### src/rtl/ntt_pkg.sv
// Shared constants and FSM encoding for the four-point negacyclic NTT pair over q = 7681.
package ntt_pkg;

    localparam int unsigned W = 17;

    localparam logic [W-1:0] Q        = 17'd7681;
    localparam logic [W-1:0] PSI      = 17'd1925;
    localparam logic [W-1:0] PSI2     = 17'd3383;
    localparam logic [W-1:0] PSI3     = 17'd6468;
    localparam logic [W-1:0] PSI_INV  = 17'd1213;
    localparam logic [W-1:0] PSI_INV2 = 17'd4298;
    localparam logic [W-1:0] PSI_INV3 = 17'd5756;
    localparam logic [W-1:0] N_INV    = 17'd5761;

    typedef enum logic [2:0] {
        IDLE  = 3'd0,
        BF1   = 3'd1,
        MUL1  = 3'd2,
        BF2   = 3'd3,
        MUL2  = 3'd4,
        SCALE = 3'd5,
        DONE  = 3'd6
    } state_t;

endpackage

### src/rtl/four_point_intt_mod_mul_q.sv
// Combinational modular multiplier: (a * b) mod Q on a full-width product.
module mod_mul_q
    import ntt_pkg::*;
(
    input  logic [W-1:0] a_i,
    input  logic [W-1:0] b_i,
    output logic [W-1:0] p_o
);

    logic [2*W-1:0] prod;

    assign prod = {{W{1'b0}}, a_i} * {{W{1'b0}}, b_i};
    assign p_o  = W'(prod % {{W{1'b0}}, Q});

endmodule

### src/rtl/four_point_intt.sv
// Four-point negacyclic inverse NTT (Gentleman-Sande) with one shared multiplier.
// Working registers r0..r3 are updated in place: y -> t/d -> z/e -> z.
module four_point_intt
    import ntt_pkg::*;
(
    input  logic         clk,
    input  logic         reset,
    input  logic         in_valid,
    output logic         in_ready,
    input  logic [W-1:0] in0,
    input  logic [W-1:0] in1,
    input  logic [W-1:0] in2,
    input  logic [W-1:0] in3,
    output logic         out_valid,
    input  logic         out_ready,
    output logic [W-1:0] out0,
    output logic [W-1:0] out1,
    output logic [W-1:0] out2,
    output logic [W-1:0] out3
);

    state_t       state_q, state_d;
    logic [1:0]   cnt_q, cnt_d;
    logic [W-1:0] r_q   [4];
    logic [W-1:0] r_d   [4];
    logic [W-1:0] out_q [4];
    logic [W-1:0] out_d [4];
    logic         out_valid_q, out_valid_d;
    logic [W-1:0] mul_a, mul_b, mul_p;

    function automatic logic [W-1:0] add_q(input logic [W-1:0] a, input logic [W-1:0] b);
        logic [W:0] s;
        s = {1'b0, a} + {1'b0, b};
        if (s >= {1'b0, Q}) s = s - {1'b0, Q};
        return s[W-1:0];
    endfunction

    function automatic logic [W-1:0] sub_q(input logic [W-1:0] a, input logic [W-1:0] b);
        return (a < b) ? (a + Q - b) : (a - b);
    endfunction

    mod_mul_q u_mul (
        .a_i (mul_a),
        .b_i (mul_b),
        .p_o (mul_p)
    );

    // State register
    always_ff @(posedge clk) begin
        if (reset) begin
            state_q <= IDLE;
            cnt_q   <= 2'd0;
        end else begin
            state_q <= state_d;
            cnt_q   <= cnt_d;
        end
    end

    // Next-state logic
    always_comb begin
        state_d = state_q;
        cnt_d   = cnt_q;
        case (state_q)
            IDLE:  if (in_valid) state_d = BF1;
            BF1:   begin state_d = MUL1; cnt_d = 2'd0; end
            MUL1:  if (cnt_q == 2'd1) begin state_d = BF2; cnt_d = 2'd0; end
                   else cnt_d = cnt_q + 2'd1;
            BF2:   begin state_d = MUL2; cnt_d = 2'd0; end
            MUL2:  if (cnt_q == 2'd1) begin state_d = SCALE; cnt_d = 2'd0; end
                   else cnt_d = cnt_q + 2'd1;
            SCALE: if (cnt_q == 2'd3) begin state_d = DONE; cnt_d = 2'd0; end
                   else cnt_d = cnt_q + 2'd1;
            DONE:  if (out_ready) state_d = IDLE;
            default: state_d = IDLE;
        endcase
    end

    // Datapath and output next values; multiplier operands are muxed per step
    always_comb begin
        r_d         = r_q;
        out_d       = out_q;
        out_valid_d = out_valid_q;
        mul_a       = r_q[0];
        mul_b       = N_INV;
        case (state_q)
            IDLE: if (in_valid) begin
                r_d[0] = in0 % Q;
                r_d[1] = in1 % Q;
                r_d[2] = in2 % Q;
                r_d[3] = in3 % Q;
            end
            BF1: begin
                r_d[0] = add_q(r_q[0], r_q[1]);
                r_d[1] = sub_q(r_q[0], r_q[1]);
                r_d[2] = add_q(r_q[2], r_q[3]);
                r_d[3] = sub_q(r_q[2], r_q[3]);
            end
            MUL1: begin
                mul_a = cnt_q[0] ? r_q[3] : r_q[1];
                mul_b = cnt_q[0] ? PSI_INV3 : PSI_INV;
                if (cnt_q[0]) r_d[3] = mul_p;
                else          r_d[1] = mul_p;
            end
            BF2: begin
                r_d[0] = add_q(r_q[0], r_q[2]);
                r_d[2] = sub_q(r_q[0], r_q[2]);
                r_d[1] = add_q(r_q[1], r_q[3]);
                r_d[3] = sub_q(r_q[1], r_q[3]);
            end
            MUL2: begin
                mul_a = cnt_q[0] ? r_q[3] : r_q[2];
                mul_b = PSI_INV2;
                if (cnt_q[0]) r_d[3] = mul_p;
                else          r_d[2] = mul_p;
            end
            SCALE: begin
                mul_a        = r_q[cnt_q];
                mul_b        = N_INV;
                out_d[cnt_q] = mul_p;
                if (cnt_q == 2'd3) out_valid_d = 1'b1;
            end
            DONE: if (out_ready) out_valid_d = 1'b0;
            default: ;
        endcase
    end

    always_ff @(posedge clk) begin
        if (reset) begin
            for (int i = 0; i < 4; i++) begin
                r_q[i]   <= '0;
                out_q[i] <= '0;
            end
            out_valid_q <= 1'b0;
        end else begin
            r_q         <= r_d;
            out_q       <= out_d;
            out_valid_q <= out_valid_d;
        end
    end

    assign in_ready  = (state_q == IDLE);
    assign out_valid = out_valid_q;
    assign out0      = out_q[0];
    assign out1      = out_q[1];
    assign out2      = out_q[2];
    assign out3      = out_q[3];

endmodule

### config.mk
export PLATFORM = ihp-sg13g2
export DESIGN_NAME = four_point_intt
export DESIGN_NICKNAME = d
export VERILOG_FILES = /design/src/rtl/ntt_pkg.sv /design/src/rtl/four_point_intt_mod_mul_q.sv /design/src/rtl/four_point_intt.sv
export SDC_FILE = /design/constraint.sdc
export NUM_CORES = 2
export LEC_CHECK = 0
export BUFFER_PORTS_ARGS = -buffer_cell sg13g2_buf_4
export CAP_MARGIN = 20
export CORE_MARGIN = 30
export CORE_UTILIZATION = 30
export CTS_BUF_LIST = sg13g2_buf_16
export DETAILED_ROUTE_END_ITERATION = 7
export PLACE_DENSITY = 0.41
export SLEW_MARGIN = 10
export SYNTH_ARGS = -nofsm -noshare
export SYNTH_HDL_FRONTEND = slang
export SYNTH_SLANG_ARGS = --single-unit
### constraint.sdc
create_clock -name clk -period 44 [get_ports clk]
set_clock_uncertainty 0.2 [all_clocks]
set_input_delay 2.2 -clock clk [delete_from_list [all_inputs] [get_ports clk]]
set_output_delay 2.2 -clock clk [all_outputs]
set_load 0.01 [all_outputs]
==> results by group <==
Run status
  – Status: finished with violations
  – Failing checks: max-fanout violations

Clock tree
  – CTS tree: done
  – Clock-pin slew on the worst setup and hold paths: around 0.030 ns
  – # H-tree levels: 5
  – CTS Hold Buffers Added: 0
  – Skew-Pair Late Insertion Delay: around 0.32 ns
  – Post-CTS Setup Bufs: 0
  – Clk buf depth: 3
  – CTS Root Cell: buf_16
  – CTS buffer count: a little under 50
  – Clk sink count: roughly 130
  – Post-cts repair resize count: 0

Cells and area
  – Non-filler cells, final: 6,811
  – Antenna Cells: 0
  – Share of layout cells above drive strength 1: ~5.0%
  – Fin nets: about 6,900
  – Layout area overhead: -3.30%
  – Utilization after layout: a little under 30%

Worst setup path
  – CP startpoint kind: flip-flop
  – Critical Path RT: 43.97 ns
  – CP max-delay cell: xnor2_1
  – CP endpoint kind: flip-flop
  – Max FO, Critical Path: 8
  – CP Class: flip-flop to flip-flop
  – Critical Path Max Stage Delay: ~0.55 ns
  – Worst EP arrival: about 20 ns
  – Crit path top cell by count: a221oi_1

Die
  – Die width: between 500 and 600 µm
  – Die Area: approximately 320,000 µm²
  – Num rows: about 130
  – Initial Util: between 30% and 40%
  – DIE HEIGHT: about 570 µm
  – Tap Count: 0
  – Core area: between 200,000 and 300,000 µm²
  – Io pins: between 100 and 150

Timing
  – Hold Slack: 0.0986 ns
  – Period minus WS final: ~20 ns
  – F_max: about 49 MHz
  – Max-fanout violation count: 1
  – Post-Route Setup TNS: 0 ns
  – Hold Violations, Final: 0
  – RSZ-0062 raised after global routing: false
  – Transition time of the tightest slew-check pin: between 0.8 and 0.9 ns
  – Final Setup Violations: 0
  – Crit share post-route: 46.6%
  – Slew headroom: 64.7%
  – Final Max Tran Viols: 0

GRT
  – Largest net degree at the start of global routing: 17
  – First-pass GRT wire length: 330,000 µm
  – Vias in the first global route: roughly 46,000
  – Gr ovfl total: 0
  – Initial antenna violation count: 2
  – All-Layer GR Usage: just under 9%

Yosys
  – Syn avg cell area: ~11 µm²
  – Post-synthesis sequential area ratio: ~8%
  – Syn Std Cell Area: ~77,000 µm²
  – Synth warn: 1
  – Share of the synthesized area in the top cell type: 9.44%
  – Most common cell in the synthesized netlist: nand2_1
  – Xor and xnor area share after synthesis: a little over an eighth
  – Compound-cell area share of the yosys netlist: a little over a quarter
  – Main synth FF type: dfrbpq_1
  – Syn Inst Count: ~7,000
  – Synth unique cells: 47
  – Synth top area cells: xnor2_1 9.4%, dfrbpq_1 8.0%, o21ai_1 7.7%
  – Simple-gate share of the synthesized area: 33.6%
  – Most frequent cells after synthesis: 709 x nand2_1, 671 x nor2_1, 659 x o21ai_1
  – Area leader, netlist: xnor2_1
  – #FFs+latches synth: between 100 and 150
  – Main combinational cell family by area after synthesis: simple AND/OR/NAND/NOR gates
  – Mux cell area share after synthesis: under 10%

Routing
  – Router iterations before antenna repair: 6
  – Wire length on Metal3: between 100,000 and 150,000 µm
  – Detail-routed via count per cell: 6.92
  – Antenna Nets Post-Route: 0
  – Metal4 wire len: ~8300 µm
  – Routed wire length: ~220,000 µm
  – DRT Metal2 WL: around 120,000 µm
  – Wire per inst: ~33 µm
  – Initial DRC Count: 2,932
  – Highest metal used: Metal5
  – Vias: between 40,000 and 50,000
  – # DRC: 0

Placed design
  – Detailed Place HPWL: between 150,000 and 200,000 µm
  – Final GP Congestion: around 0.5
  – PortBufs: roughly 130
  – Placed insts: between 6,000 and 7,000

Hold path
  – Hold Crit Class: flip-flop to flip-flop

Job
  – MaxCap Viol Count: 0
==> worst max-delay path: cells and delay by family, from the launching register on <==
family                 cells  cell delay, ns
AO/OA/AOI/OAI             27            6.54
buffers and inverters      8            1.75
AND/OR/NAND/NOR           37            7.72
multiplexers               2            0.49
XOR/XNOR                  12            3.40
flip-flops                 1            0.24
==> cells by family after synthesis <==
family	after synthesis
AND/OR/NAND/NOR	2935
multiplexers	149
flip-flops	126
XOR/XNOR	697
other	2
buffers and inverters	1299
AO/OA/AOI/OAI	1947
==> layout by cell type, fill, tap and decap left out, types with 164 or more instances in the layout <==
cell type,instances
nand2_1,709
nor2_1,671
o21ai_1,659
a21oi_1,621
xnor2_1,504
buf_1,382
a221oi_1,256
inv_1,253
nor3_1,229
nand3_1,224
a21o_1,203
and2_1,201
xor2_1,193
a22oi_1,164
==> state kept, by name, indices dropped and copies added (netlist names) <==
register,count
out3,13
out2,13
out1,13
r_q,68
out0,13
state_q,3
out_valid,1
cnt_q,2
==> path summary, 6_finish.rpt <==
path / start / end / slack (ns) / cells after the start
worst max-delay path: cnt_q[1]$_SDFFE_PP0P_ / r_q[24]$_SDFFE_PP0P_ / 23.50 / 86
worst min-delay path: out1[5]$_SDFFE_PP0P_ / out1[5]$_SDFFE_PP0P_ / 0.1 / 2
worst max register to register: cnt_q[1]$_SDFFE_PP0P_ / r_q[24]$_SDFFE_PP0P_ / 23.50 / 86
worst min register to register: out1[5]$_SDFFE_PP0P_ / out1[5]$_SDFFE_PP0P_ / 0.1 / 2
==> routing by layer <==
metal | up-vias | global-route usage (%)
Metal1 | 23600 | -
Metal2 | 22400 | 21.0
Metal3 | 1223 | 14.2
Metal4 | 10 | 0.178
Metal5 | - | 0
==> final cells by class <==
| cell class | instances | area [µm²] |
|---|---|---|
| tie | 142 | 1030 |
| sequential | 126 | 6170 |
| clock inverter | 2 | 10.9 |
| multi-input combinational | 5728 | 59500 |
| clock buffer | 49 | 2220 |
| inverter | 257 | 1420 |
| timing repair buffer | 507 | 4590 |
| fill | 18300 | 182000 |
==> metrics by stage <==
step / setup slack [ns] / area, µm²
after floorplan: 29.61 / 78500
after global routing: 21.45 / 74900
after CTS: 23.66 / 74900
after detailed placement: 23.73 / 72700
final: 23.50 / 74900
after global placement: 24.50 / 72700
Power is left out: the tool's default activity adds up to more than one toggle a clock period on the data nets, which glitch-free logic cannot reach.
